File: src/rtl/game_pkg.sv
// Shared types and constants for the code-presentation game blocks.
// Holds the player FSM states and the nibble selection helper.
package game_pkg;

  typedef enum logic [1:0] {
    ST_IDLE,
    ST_SHOW,
    ST_GAP,
    ST_DONE
  } state_e;

  localparam int NIBBLE_W    = 4;
  localparam int CODE_W      = 16;
  localparam int NUM_NIBBLES = 4;
  localparam int REPLAY_MAX  = 3;

  // Index 0 selects the most-significant nibble.
  function automatic logic [NIBBLE_W-1:0] nib_sel(
    input logic [CODE_W-1:0] code,
    input logic [1:0]        idx
  );
    logic [1:0] sh;
    sh = 2'd3 - idx;
    return code[{sh, 2'b00} +: NIBBLE_W];
  endfunction

endpackage

File: src/rtl/dwell_counter.sv
// Dwell timer: counts while enabled, pulses expire on the last cycle
// of the current limit and restarts from zero.
module dwell_counter #(
  parameter int CNT_W = 26
) (
  input  logic             clock,
  input  logic             rst,
  input  logic             clear_i,
  input  logic             enable_i,
  input  logic [CNT_W-1:0] limit_i,
  output logic             expire_o
);

  localparam logic [CNT_W-1:0] ONE = CNT_W'(1);

  logic [CNT_W-1:0] cnt_q, cnt_d;

  assign expire_o = enable_i && (cnt_q == limit_i - ONE);

  always_comb begin
    cnt_d = cnt_q;
    if (clear_i || expire_o)
      cnt_d = '0;
    else if (enable_i)
      cnt_d = cnt_q + ONE;
  end

  always_ff @(posedge clock) begin
    if (rst) cnt_q <= '0;
    else     cnt_q <= cnt_d;
  end

endmodule

File: src/rtl/pattern_player.sv
// Presents a 16-bit code nibble by nibble with dwell and gap timing.
// Optional replay of the held code under PATTERN_PLAYER_REPLAY_EN.
module pattern_player
  import game_pkg::*;
#(
  parameter int SHOW_CYCLES = 50000000,
  parameter int GAP_CYCLES  = 12500000,
  parameter int CNT_W       = 26
) (
  input  logic        clock,
  input  logic        rst,
  input  logic        start,
  input  logic [15:0] pattern,
  input  logic        log_out,
`ifdef PATTERN_PLAYER_REPLAY_EN
  input  logic        replay,
  output logic [1:0]  replays_left,
`endif
  output logic [3:0]  nibble_out,
  output logic        nibble_valid,
  output logic [1:0]  digit_idx,
  output logic        busy,
  output logic        done
);

  localparam logic [CNT_W-1:0] SHOW_LIM = CNT_W'(SHOW_CYCLES);
  localparam logic [CNT_W-1:0] GAP_LIM  = CNT_W'(GAP_CYCLES);
  localparam bit               HAS_GAP  = GAP_CYCLES > 0;
  localparam logic [1:0]       LAST_IDX = 2'(NUM_NIBBLES - 1);

  state_e           state_q, state_d;
  logic [15:0]      held_q, held_d;
  logic [1:0]       digit_q, digit_d;
  logic [3:0]       nib_q, nib_d;
  logic             valid_q, valid_d;
  logic             busy_q, busy_d;
  logic             done_q, done_d;
  logic             cnt_en, cnt_clr, expire;
  logic [CNT_W-1:0] limit;
  logic [1:0]       nxt_idx;
  logic             replay_go;

  assign cnt_en  = (state_q == ST_SHOW) || (state_q == ST_GAP);
  assign cnt_clr = !cnt_en || log_out;
  assign limit   = (state_q == ST_GAP) ? GAP_LIM : SHOW_LIM;
  assign nxt_idx = digit_q + 2'd1;

  dwell_counter #(
    .CNT_W(CNT_W)
  ) u_dwell (
    .clock   (clock),
    .rst     (rst),
    .clear_i (cnt_clr),
    .enable_i(cnt_en),
    .limit_i (limit),
    .expire_o(expire)
  );

`ifdef PATTERN_PLAYER_REPLAY_EN
  logic [1:0] rl_q, rl_d;

  assign replay_go    = replay && (rl_q != 2'd0);
  assign replays_left = rl_q;

  always_comb begin
    rl_d = rl_q;
    if (state_q == ST_IDLE && state_d == ST_SHOW)
      rl_d = 2'(REPLAY_MAX);
    else if (state_q == ST_DONE && state_d == ST_SHOW)
      rl_d = rl_q - 2'd1;
  end

  always_ff @(posedge clock) begin
    if (rst) rl_q <= '0;
    else     rl_q <= rl_d;
  end
`else
  assign replay_go = 1'b0;
`endif

  always_ff @(posedge clock) begin
    if (rst) begin
      state_q <= ST_IDLE;
      held_q  <= '0;
      digit_q <= '0;
      nib_q   <= '0;
      valid_q <= 1'b0;
      busy_q  <= 1'b0;
      done_q  <= 1'b0;
    end else begin
      state_q <= state_d;
      held_q  <= held_d;
      digit_q <= digit_d;
      nib_q   <= nib_d;
      valid_q <= valid_d;
      busy_q  <= busy_d;
      done_q  <= done_d;
    end
  end

  // log_out wins over a same-cycle dwell expiry.
  always_comb begin
    state_d = state_q;
    unique case (state_q)
      ST_IDLE:
        if (start && !log_out) state_d = ST_SHOW;
      ST_SHOW:
        if (log_out)                 state_d = ST_IDLE;
        else if (expire) begin
          if (digit_q == LAST_IDX)   state_d = ST_DONE;
          else if (HAS_GAP)          state_d = ST_GAP;
        end
      ST_GAP:
        if (log_out)                 state_d = ST_IDLE;
        else if (expire)             state_d = ST_SHOW;
      ST_DONE:
        if (log_out)                 state_d = ST_IDLE;
        else if (replay_go)          state_d = ST_SHOW;
      default:                       state_d = ST_IDLE;
    endcase
  end

  always_comb begin
    held_d  = held_q;
    digit_d = digit_q;
    nib_d   = nib_q;
    valid_d = valid_q;
    busy_d  = busy_q;
    done_d  = done_q;
    if (state_d == ST_IDLE) begin
      digit_d = '0;
      nib_d   = '0;
      valid_d = 1'b0;
      busy_d  = 1'b0;
      done_d  = 1'b0;
    end else begin
      unique case (state_q)
        ST_IDLE: begin
          held_d  = pattern;
          digit_d = '0;
          nib_d   = nib_sel(pattern, 2'd0);
          valid_d = 1'b1;
          busy_d  = 1'b1;
          done_d  = 1'b0;
        end
        ST_SHOW, ST_GAP:
          if (expire) begin
            if (state_d == ST_SHOW) begin
              digit_d = nxt_idx;
              nib_d   = nib_sel(held_q, nxt_idx);
              valid_d = 1'b1;
            end else begin
              nib_d   = '0;
              valid_d = 1'b0;
              busy_d  = (state_d == ST_GAP);
              done_d  = (state_d == ST_DONE);
            end
          end
        ST_DONE:
          if (state_d == ST_SHOW) begin
            digit_d = '0;
            nib_d   = nib_sel(held_q, 2'd0);
            valid_d = 1'b1;
            busy_d  = 1'b1;
            done_d  = 1'b0;
          end
        default: ;
      endcase
    end
  end

  assign nibble_out   = nib_q;
  assign nibble_valid = valid_q;
  assign digit_idx    = digit_q;
  assign busy         = busy_q;
  assign done         = done_q;

endmodule

File: config.mk
export PLATFORM = asap7
export DESIGN_NAME = pattern_player
export DESIGN_NICKNAME = d
export VERILOG_FILES = /design/src/rtl/game_pkg.sv /design/src/rtl/dwell_counter.sv /design/src/rtl/pattern_player.sv
export SDC_FILE = /design/constraint.sdc
export NUM_CORES = 1
export LEC_CHECK = 0
export BUFFER_PORTS_ARGS = -buffer_cell BUFx2_ASAP7_75t_R
export CAP_MARGIN = 20
export CELL_PAD_IN_SITES_DETAIL_PLACEMENT = 0
export CELL_PAD_IN_SITES_GLOBAL_PLACEMENT = 2
export CORE_UTILIZATION = 35
export CORNER = TC
export DETAILED_ROUTE_END_ITERATION = 7
export HOLD_SLACK_MARGIN = 2.0
export MAX_ROUTING_LAYER = M5
export PLACE_DENSITY = 0.8
export SLEW_MARGIN = 20
export SYNTH_ARGS = -nofsm -noshare
export SYNTH_HDL_FRONTEND = slang
export SYNTH_SLANG_ARGS = --single-unit
File: constraint.sdc
# times in ps, capacitances in fF
create_clock -name clock -period 400 [get_ports clock]
set_clock_uncertainty 15 [all_clocks]
set_input_delay 60 -clock clock [delete_from_list [all_inputs] [get_ports clock]]
set_output_delay 60 -clock clock [all_outputs]
set_load 3 [all_outputs]
==> metrics.txt, run 1 <==
status=finished clean; synth warn=1; GRT Util Overall=0.0755; Min Clock Period, post-route=387 ps; vias in the first global route=2,492; clock transition at the registers of the reported paths=48 ps; Post-layout nets=348; Yosys reg bits=53; Die Width=12.4 um; Min-Delay Path Class=in -> reg; total wire length=681 um; layout cell share with drive strength beyond 1=0.407; H-tree levels=2; CTS buffer count=5; hpwl dp=512 um; # resized after CTS=0; Worst slew margin=0.692; Iter 0 DRT Violations=55; die height=12.4 um; Synth Instances=290; fraction of registers with async set/reset=0; antenna cells=0; Final Slew Violations=0; number of fill cells=585; sequential share of power=0.599; M4 WL=35 um; Fmax=2580 MHz; LEAKAGE=40.1 nW; final hold viol count=0; Worst setup SP type=flop; Core Area=106 um2; gr ovfl total=0; Syn Area/Cell=0.131 um2; Worst-Skew Late Latency=59 ps; prevailing post-synth register cell=DFFHQNx1; first-pass GRT wire length=1150 um; Sw Ratio=0.240; Initial Util=0.358; CTS tree=built; Crit path required time=434 ps; Tcrit/Tclk final=0.968; gp weighted congestion=0.564; Arr. time, crit path=421 ps; clock power share=0.296; PortBufs=28; DRC=0; Synth Cell Area=38.1 um2; Yosys cell types=27; Worst Max-Slew Pin Slew=98.7 ps; Combinational Power Share=0.105; Initial DRT Pass Iterations=2; Root Driver=BUFx2; DR WL M3=325 um; CP Class=reg -> reg; P per Cell Area=6290 nW/um2; IO Count=29; Internal=208 uW; Setup Viol. Count Final=0; register area share after synthesis=0.406; CP Capture Type=flop; hold slack=9.10 ps; max-cap viol count=0; Post-DRT Antenna Nets=0; VDD IR max=2.11 mV; critical path peak fanout=4; die area=155 um2; pin count of the biggest net entering global routing=33; RSZ-0062 raised after global routing=no; NetSw=65.9 uW; via count=2,552; Cell Rows=38; CTS Buffer Depth=2; net count after synthesis=310; Vias/cell=6.30; DP Cell Count=394; wire length on M2=303 um; WL/cell=1.68 um; TritonCTS Sinks=53; Area growth syn-to-layout=14.4%; Finished Layout Cells=405
cell usage in the layout (no fill, tap or decap), drive strengths merged:
master  count
AOI21       4
OR5         4
AND3       16
AND5        1
OAI21      10
OA22        2
OR2        15
NAND2      33
XOR2       10
AO32        3
AND2       18
NOR2        5
AND4        2
OA21        6
OR4        15
OA211      26
INV        25
DFFHQN     53
AO21        8
OA31        1
BUF        51
OR3        16
XNOR2       5
stage by stage:
stage | total power [mW] | worst slack (ps) | area [um2] | setup TNS (ps) | utilization
final | 0.274 | 12.8 | 43.6 | 0 | 0.410
after global routing | 0.284 | 1.84 | 43.6 | 0 | 0.410
after CTS | 0.277 | 3.94 | 43.4 | 0 | 0.408
after detailed placement | 0.201 | 10.0 | 42.5 | 0 | 0.400
after global placement | 0.201 | 13.1 | 42.5 | 0 | 0.400
after floorplan | 0.193 | -17.4 | 38.1 | -47.7 | -
cell usage after synthesis (3+ instances only):
library cell,n,area share
AOI21x1,4,0.012
NOR2x1,5,0.011
XOR2x2,10,0.042
OA211x2,26,0.080
AND2x2,17,0.039
OR2x2,15,0.034
NAND2x1,33,0.076
OR3x1,15,0.034
DFFHQNx1,53,0.41
INVx1,25,0.029
OA21x2,6,0.016
OR5x1,3,0.0092
OR4x1,15,0.040
AO32x1,3,0.0092
AND3x1,16,0.037
BUFx2,12,0.023
OAI21x1,10,0.031
AO21x1,8,0.018
XNOR2x2,3,0.013
kinds of logic (layout without fill, tap and decap cells):
| kind of cell | count (synthesis) | count (layout) | share of synthesized area |
|---|---|---|---|
| simple gates | 125 | 125 | 0.300 |
| buf+inv | 37 | 76 | 0.0516 |
| compound gates | 60 | 60 | 0.179 |
| xor+xnor | 15 | 15 | 0.0639 |
| flops | 53 | 53 | 0.406 |
worst paths after layout:
kind                          from                end  slack (ps)  depth (start not counted)
setup / recovery  u_dwell.cnt_q[1]  u_dwell.cnt_q[24]          13                          8
hold / removal          pattern[0]          held_q[0]           9                          2
setup reg to reg  u_dwell.cnt_q[1]  u_dwell.cnt_q[24]          13                          8
hold reg to reg   u_dwell.cnt_q[2]   u_dwell.cnt_q[2]          49                          2
final cells by class:
| cell class | instances | area, um2 | share of cell area |
|---|---|---|---|
| Tap cell | 76 | 2.22 | 0.0508 |
| Timing Repair Buffer | 43 | 3.34 | 0.0766 |
| Sequential cell | 53 | 15.5 | 0.355 |
| Clock buffer | 8 | 0.802 | 0.0184 |
| Inverter | 25 | 1.09 | 0.0251 |
| Multi-Input combinational cell | 200 | 20.7 | 0.475 |
power groups by stage:
| stage | Clock, mW | Combinational [mW] | Sequential, mW |
|---|---|---|---|
| final | 0.0812 | 0.0288 | 0.164 |
| after global routing | 0.0882 | 0.0307 | 0.165 |
| after CTS | 0.0830 | 0.0292 | 0.165 |
| after detailed placement | 0 | 0.0289 | 0.172 |
| after global placement | 0 | 0.0289 | 0.172 |
| after floorplan | 0 | 0.0220 | 0.171 |
flip-flops by register name (all words and copies together) (netlist names):
signal / cells
busy: 1
digit_idx: 2
done: 1
held_q: 16
nibble_out: 4
nibble_valid: 1
state_q: 2
u_dwell.cnt_q: 26
routing by layer:
metal	part of all wire	GRT usage
M2	0.44	0.137
M3	0.48	0.111
M4	0.051	0.0171
M5	0.026	0.0174
M6	0	-
M7	0	-
critical path: stages (launching register included):
cell and delay (ps):
DFFHQNx1 68, OR2x2 31, OR5x2 57, OR2x2 31, OR3x2 37, OR4x1 48
OR5x1 55, XNOR2x1 16, AND2x4 20
timing repair:
action / 4_1_cts / 5_1_grt
setup buffers: 0 / 2
endpoints found under the hold margin: 1 / 0
endpoints found under the setup margin: 0 / 3
hold buffers: 1 / 0
(Power assumes the default switching activity.)
==> inputs of run 2 (changes only) <==
--- a/config.mk
+++ b/config.mk
@@ -9,12 +9,13 @@
 export CAP_MARGIN = 20
 export CELL_PAD_IN_SITES_DETAIL_PLACEMENT = 0
 export CELL_PAD_IN_SITES_GLOBAL_PLACEMENT = 2
-export CORE_UTILIZATION = 35
+export CORE_UTILIZATION = 36
 export CORNER = TC
+export CTS_BUF_LIST = BUFx4_ASAP7_75t_R BUFx8_ASAP7_75t_R
 export DETAILED_ROUTE_END_ITERATION = 7
 export HOLD_SLACK_MARGIN = 2.0
 export MAX_ROUTING_LAYER = M5
-export PLACE_DENSITY = 0.8
+export PLACE_DENSITY_LB_ADDON = 0.1
 export SLEW_MARGIN = 20
 export SYNTH_ARGS = -nofsm -noshare
 export SYNTH_HDL_FRONTEND = slang
==> run 2 against run 1 <==
  * Combinational power rose by 2%
  * Critical path depth did not move
  * First-iteration DRC count fell by 13%
  * Routed wire length rose by 5.6%
  * Via count rose by 2.3%
  * Die area fell by 2.3%
  * Worst hold slack improved by 3.5 ps
  * Sequential share of layout area fell by 0.24 points
  * Largest cell class unchanged
==> metrics.txt, run 2 (synthesis results as in run 1) <==
status=finished clean (unchanged); P per Cell Area=6170 nW/um2 (was 6290 nW/um2); Iter 0 DRT Violations=48 (was 55); TritonCTS Sinks=53 (unchanged); worst hold path depth=2 (unchanged); number of fill cells=559 (was 585); fin util=0.428 (was 0.410); reg2reg path depth=8 (unchanged); Root Driver=BUFx4 (was BUFx2); Combinational Power Share=0.108 (was 0.105); Area growth syn-to-layout=15.1% (was 14.4%); final hold viol count=0 (unchanged); CP Class=reg -> reg (unchanged); gr ovfl total=0 (unchanged); area of the multi-input gates=20.7 um2 (unchanged); LEAKAGE=41.0 nW (was 40.1 nW); Worst setup SP type=flop (unchanged); Cell Chain, Critical Path=XNOR2x1 > OR5x2 > OR2x2 > OR3x2 > OR4x1 > OR3x1 > XOR2x2 > AND2x2 (was OR2x2 > OR5x2 > OR2x2 > OR3x2 > OR4x1 > OR5x1 > XNOR2x1 > AND2x4); layout cell share with drive strength beyond 1=0.416 (was 0.407); Sw Ratio=0.253 (was 0.240); leading cell types in the layout, fill and taps excluded=DFFHQNx1, NAND2x1, BUFx2 (was DFFHQNx1, BUFx2, NAND2x1); die height=12.3 um (was 12.4 um); slowest CP cell=DFFHQNx1 (unchanged); H-tree levels=2 (unchanged); Initial DRT Pass Iterations=2 (unchanged); wire length on M2=359 um (was 303 um); RR Endpoint=u_dwell.cnt_q[20] (was u_dwell.cnt_q[24]); DRC=0 (unchanged); commonest non-fill, non-tap cell in the layout=DFFHQNx1 (unchanged); Biggest register=u_dwell.cnt_q (unchanged); reg-to-reg slack, setup=14 ps (was 13 ps); Top delay family on crit path=simple AND/OR/NAND/NOR gates (unchanged); GRT Util Overall=0.0792 (was 0.0755); clock power share=0.284 (was 0.296); DR WL M3=306 um (was 325 um); Min-Delay Path Class=in -> reg (unchanged); VDD IR max=2.31 mV (was 2.11 mV); Final Slew Violations=0 (unchanged); Die Width=12.3 um (was 12.4 um); WL/cell=1.76 um (was 1.68 um); CP Capture Type=flop (unchanged); Seq. cell area=15.5 um2 (unchanged); hold endpoint=held_q[3] (was held_q[0]); HP Start=pattern[3] (was pattern[0]); clock transition at the registers of the reported paths=30 ps (was 48 ps); CTS tree=built (unchanged); Initial Util=0.372 (was 0.358); Arr. time, crit path=419 ps (was 421 ps); RSZ-0062 raised after global routing=no (unchanged); crit-path max cell delay=63 ps (was 68 ps); NetSw=68.4 uW (was 65.9 uW); # resized after CTS=0 (unchanged); Vias/cell=6.40 (was 6.30); sequential share of power=0.608 (was 0.599); Critical path origin=state_q[1] (was u_dwell.cnt_q[1]); pin count of the biggest net entering global routing=33 (unchanged); IO Count=29 (unchanged); CTS Buffer Depth=2 (unchanged); Worst-Skew Late Latency=59 ps (about the same); Crit path required time=434 ps (about the same); Worst Max-Slew Pin Slew=110 ps (was 98.7 ps); gp weighted congestion=0.554 (was 0.564); CTS buffer count=5 (unchanged); setup tns final=0 ps (unchanged); Fmax=2590 MHz (was 2580 MHz); Setup Viol. Count Final=0 (unchanged); Post-DRT Antenna Nets=0 (unchanged); Min Clock Period, post-route=386 ps (was 387 ps); max-cap viol count=0 (unchanged); Internal=202 uW (was 208 uW); Core Area=102 um2 (was 106 um2); antenna cells=0 (unchanged); via count=2,610 (was 2,552); M4 WL=37 um (was 35 um); RR Startpoint=state_q[1] (was u_dwell.cnt_q[1]); Tcrit/Tclk final=0.964 (was 0.968); Worst slew margin=0.656 (was 0.692); critical path peak fanout=6 (was 4); PortBufs=28 (unchanged); hpwl dp=514 um (was 512 um); first-pass GRT wire length=1180 um (was 1150 um); vias in the first global route=2,432 (was 2,492); total wire length=719 um (was 681 um); Cell Rows=37 (was 38); Buf/Inv on CP=0 (unchanged); Post-layout nets=353 (was 348); number of flip-flops under the largest register name=26 (unchanged); die area=151 um2 (was 155 um2)
==> run 2: cell type report <==
class,instances,area share
Sequential cell,53,0.352
Multi-Input combinational cell,200,0.471
Clock buffer,5,0.0116
Inverter,25,0.0249
Timing Repair Buffer,48,0.0860
Clock inverter,3,0.00465
Tap cell,74,0.0492
==> run 2: layer usage <==
layer / track usage / share of wire / vias to the layer above
M1: - / - / 1090
M2: 0.159 / 0.50 / 1415
M6: - / 0 / 0
M7: - / 0 / -
M5: 0.0168 / 0.022 / 0
M4: 0.0181 / 0.051 / 18
M3: 0.106 / 0.43 / 87
==> run 2: power groups by stage <==
stage	registers, mW	logic (mW)	clock network, mW
2_1_floorplan	0.171	0.0220	0
3_3_place_gp	0.172	0.0292	0
3_5_place_dp	0.172	0.0292	0
4_1_cts	0.165	0.0295	0.0799
5_1_grt	0.165	0.0310	0.0838
6_report	0.165	0.0293	0.0768
==> run 2: stage by stage <==
step / std cells / hold WS [ps] / cell area [um2] / power, mW / setup WS (ps)
3_5_place_dp: 397 / 49.6 / 42.9 / 0.201 / 8.45
6_report: 408 / 12.6 / 43.9 / 0.271 / 14.2
3_3_place_gp: 397 / 49.5 / 42.9 / 0.201 / 10.7
5_1_grt: 408 / 8.19 / 43.9 / 0.280 / 4.53
4_1_cts: 406 / 10.6 / 43.7 / 0.274 / 6.84
2_1_floorplan: 290 / 39.7 / 38.1 / 0.193 / -17.4
==> run 2: worst max path at each step <==
stage | to | cells past startpoint
final | u_dwell.cnt_q[20] | 8
after global routing | u_dwell.cnt_q[20] | 8
after CTS | u_dwell.cnt_q[24] | 8
after detailed placement | u_dwell.cnt_q[20] | 8
after global placement | u_dwell.cnt_q[20] | 8
after floorplan | u_dwell.cnt_q[20] | 8
==> run 2: what timing repair did <==
item,CTS,global route
endpoints found under the setup margin,0,2
hold endpoints to repair,1,0
setup buffers,0,2
hold buffers,1,0
==> inputs of run 3 (changes only) <==
--- a/config.mk
+++ b/config.mk
@@ -16,6 +16,7 @@
 export HOLD_SLACK_MARGIN = 2.0
 export MAX_ROUTING_LAYER = M5
 export PLACE_DENSITY_LB_ADDON = 0.1
+export SETUP_SLACK_MARGIN = 50.0
 export SLEW_MARGIN = 20
 export SYNTH_ARGS = -nofsm -noshare
 export SYNTH_HDL_FRONTEND = slang
==> run 3 against run 2 <==
  * Utilization is 2.0 points higher
  * Final cell count is 4.9% higher
  * Non-clock buffer count is 20 higher
  * Routed wire length is 2.1% higher
  * Die area stayed put
  * Largest power group unchanged
  * Highest routed layer unchanged
==> metrics.txt, run 3 (synthesis results as in run 1) <==
setup tns final=0 ps (unchanged); gp weighted congestion=0.550 (was 0.554); clock transition at the registers of the reported paths=28 ps (was 30 ps); Initial Util=0.372 (unchanged); Initial DRT Pass Iterations=4 (was 2); commonest non-fill, non-tap cell in the layout=DFFHQNx1 (unchanged); Cell Rows=37 (unchanged); Final Slew Violations=0 (unchanged); leading cell types in the layout, fill and taps excluded=DFFHQNx1, BUFx3, NAND2x1 (was DFFHQNx1, NAND2x1, BUFx2); CP Capture Type=flop (unchanged); final hold viol count=0 (unchanged); VDD IR max=1.83 mV (was 2.31 mV); hold slack=4.79 ps (was 12.6 ps); Worst-Skew Late Latency=59 ps (about the same); GRT Util Overall=0.0797 (was 0.0792); hpwl dp=515 um (was 514 um); gr ovfl total=0 (unchanged); PortBufs=28 (unchanged); Min Clock Period, post-route=377 ps (was 386 ps); die area=151 um2 (unchanged); antenna cells=0 (unchanged); final worst slack=23.1 ps (was 14.2 ps); critical path peak fanout=4 (was 6); Worst slew margin=0.668 (was 0.656); CTS tree=built (unchanged); TritonCTS Sinks=53 (unchanged); total wire length=734 um (was 719 um); CTS Buffer Depth=2 (unchanged); pin count of the biggest net entering global routing=34 (was 33); Worst Max-Slew Pin Slew=106 ps (was 110 ps); Crit path required time=433 ps (was 434 ps); Core Area=102 um2 (unchanged); DRC=0 (unchanged); IO Count=29 (unchanged); dpl ws=7.56 ps (was 8.45 ps); RSZ-0062 raised after global routing=yes (was no); P per Cell Area=6070 nW/um2 (was 6170 nW/um2); Post-CTS Hold Buffers=0 (was 1); Fmax=2650 MHz (was 2590 MHz); CP Class=reg -> reg (unchanged); slowest CP cell=DFFHQNx1 (unchanged); Area growth syn-to-layout=20.6% (was 15.1%); Min-Delay Path Class=in -> reg (unchanged); Vias/cell=6.32 (was 6.40); Tcrit/Tclk final=0.942 (was 0.964); Worst setup SP type=flop (unchanged); Post-DRT Antenna Nets=0 (unchanged); number of flip-flops under the largest register name=26 (unchanged); H-tree levels=2 (unchanged); via count=2,704 (was 2,610); Setup Viol. Count Final=0 (unchanged); first-pass GRT wire length=1190 um (was 1180 um); Die Width=12.3 um (unchanged); max-cap viol count=0 (unchanged); Arr. time, crit path=410 ps (was 419 ps); vias in the first global route=2,532 (was 2,432); Root Driver=BUFx4 (unchanged); Post-layout nets=374 (was 353); status=finished clean (unchanged); WL/cell=1.71 um (was 1.76 um); layout cell share with drive strength beyond 1=0.455 (was 0.416); LEAKAGE=45.7 nW (was 41.0 nW); Cell Chain, Critical Path=XNOR2x1 > OR5x2 > OR2x2 > OR3x2 > OR4x1 > OR3x1 > XOR2x2 > AND2x2 (unchanged); Iter 0 DRT Violations=43 (was 48); CTS buffer count=5 (unchanged); Biggest register=u_dwell.cnt_q (unchanged); die height=12.3 um (unchanged); crit-path max cell delay=63 ps (about the same)
-- run 3: worst paths after layout --
kind	start	endpoint	slack (ps)	depth (start not counted)
min	rst	state_q[0]	5	2
max	state_q[0]	u_dwell.cnt_q[20]	23	8
max reg2reg	state_q[0]	u_dwell.cnt_q[20]	23	8
min reg2reg	u_dwell.cnt_q[2]	u_dwell.cnt_q[2]	50	2
-- run 3: power breakdown --
group          total [mW]  internal [mW]  switching, mW
Combinational      0.0311         0.0166         0.0145
Sequential          0.165          0.162        0.00325
Clock              0.0832         0.0356         0.0476
-- run 3: cell type report --
cell class	count	area, um2
well taps	74	2.16
clock buffers	7	0.787
inverters	25	1.11
fillers	574	56.5
flip-flops and latches	53	15.5
repair buffers	68	5.63
multi-input cells	201	20.8
-- run 3: worst max-delay path, delay by kind of cell, from the launching register on --
kind,cells,cell delay (ps)
xor gates and xnor gates,2,63
DFF,1,63
and+or+nand+nor,6,224
-- run 3: what timing repair did --
item	CTS	global route
cloned	1	0
setup endpoints to repair	26	31
pin swaps	30	22
setup buffers	16	8
gates resized for setup	2	2
-- run 3: routing by layer --
metal,wire (um),vias to the layer above,GRT usage
M4,32,23,0.0173
M1,-,1133,-
M2,354,1477,0.155
M6,0,0,-
M3,332,71,0.111
M7,0,-,-
M5,15,0,0.0170
-- run 3: per-stage QoR --
step | power [mW] | utilization | instance area (um2) | std cells
finish | 0.279 | 0.449 | 46.0 | 428
global route | 0.288 | 0.449 | 46.0 | 428
CTS | 0.282 | 0.441 | 45.2 | 420
detailed placement | 0.201 | 0.418 | 42.9 | 396
global placement | 0.201 | 0.418 | 42.9 | 396
floorplan | 0.193 | - | 38.1 | 290
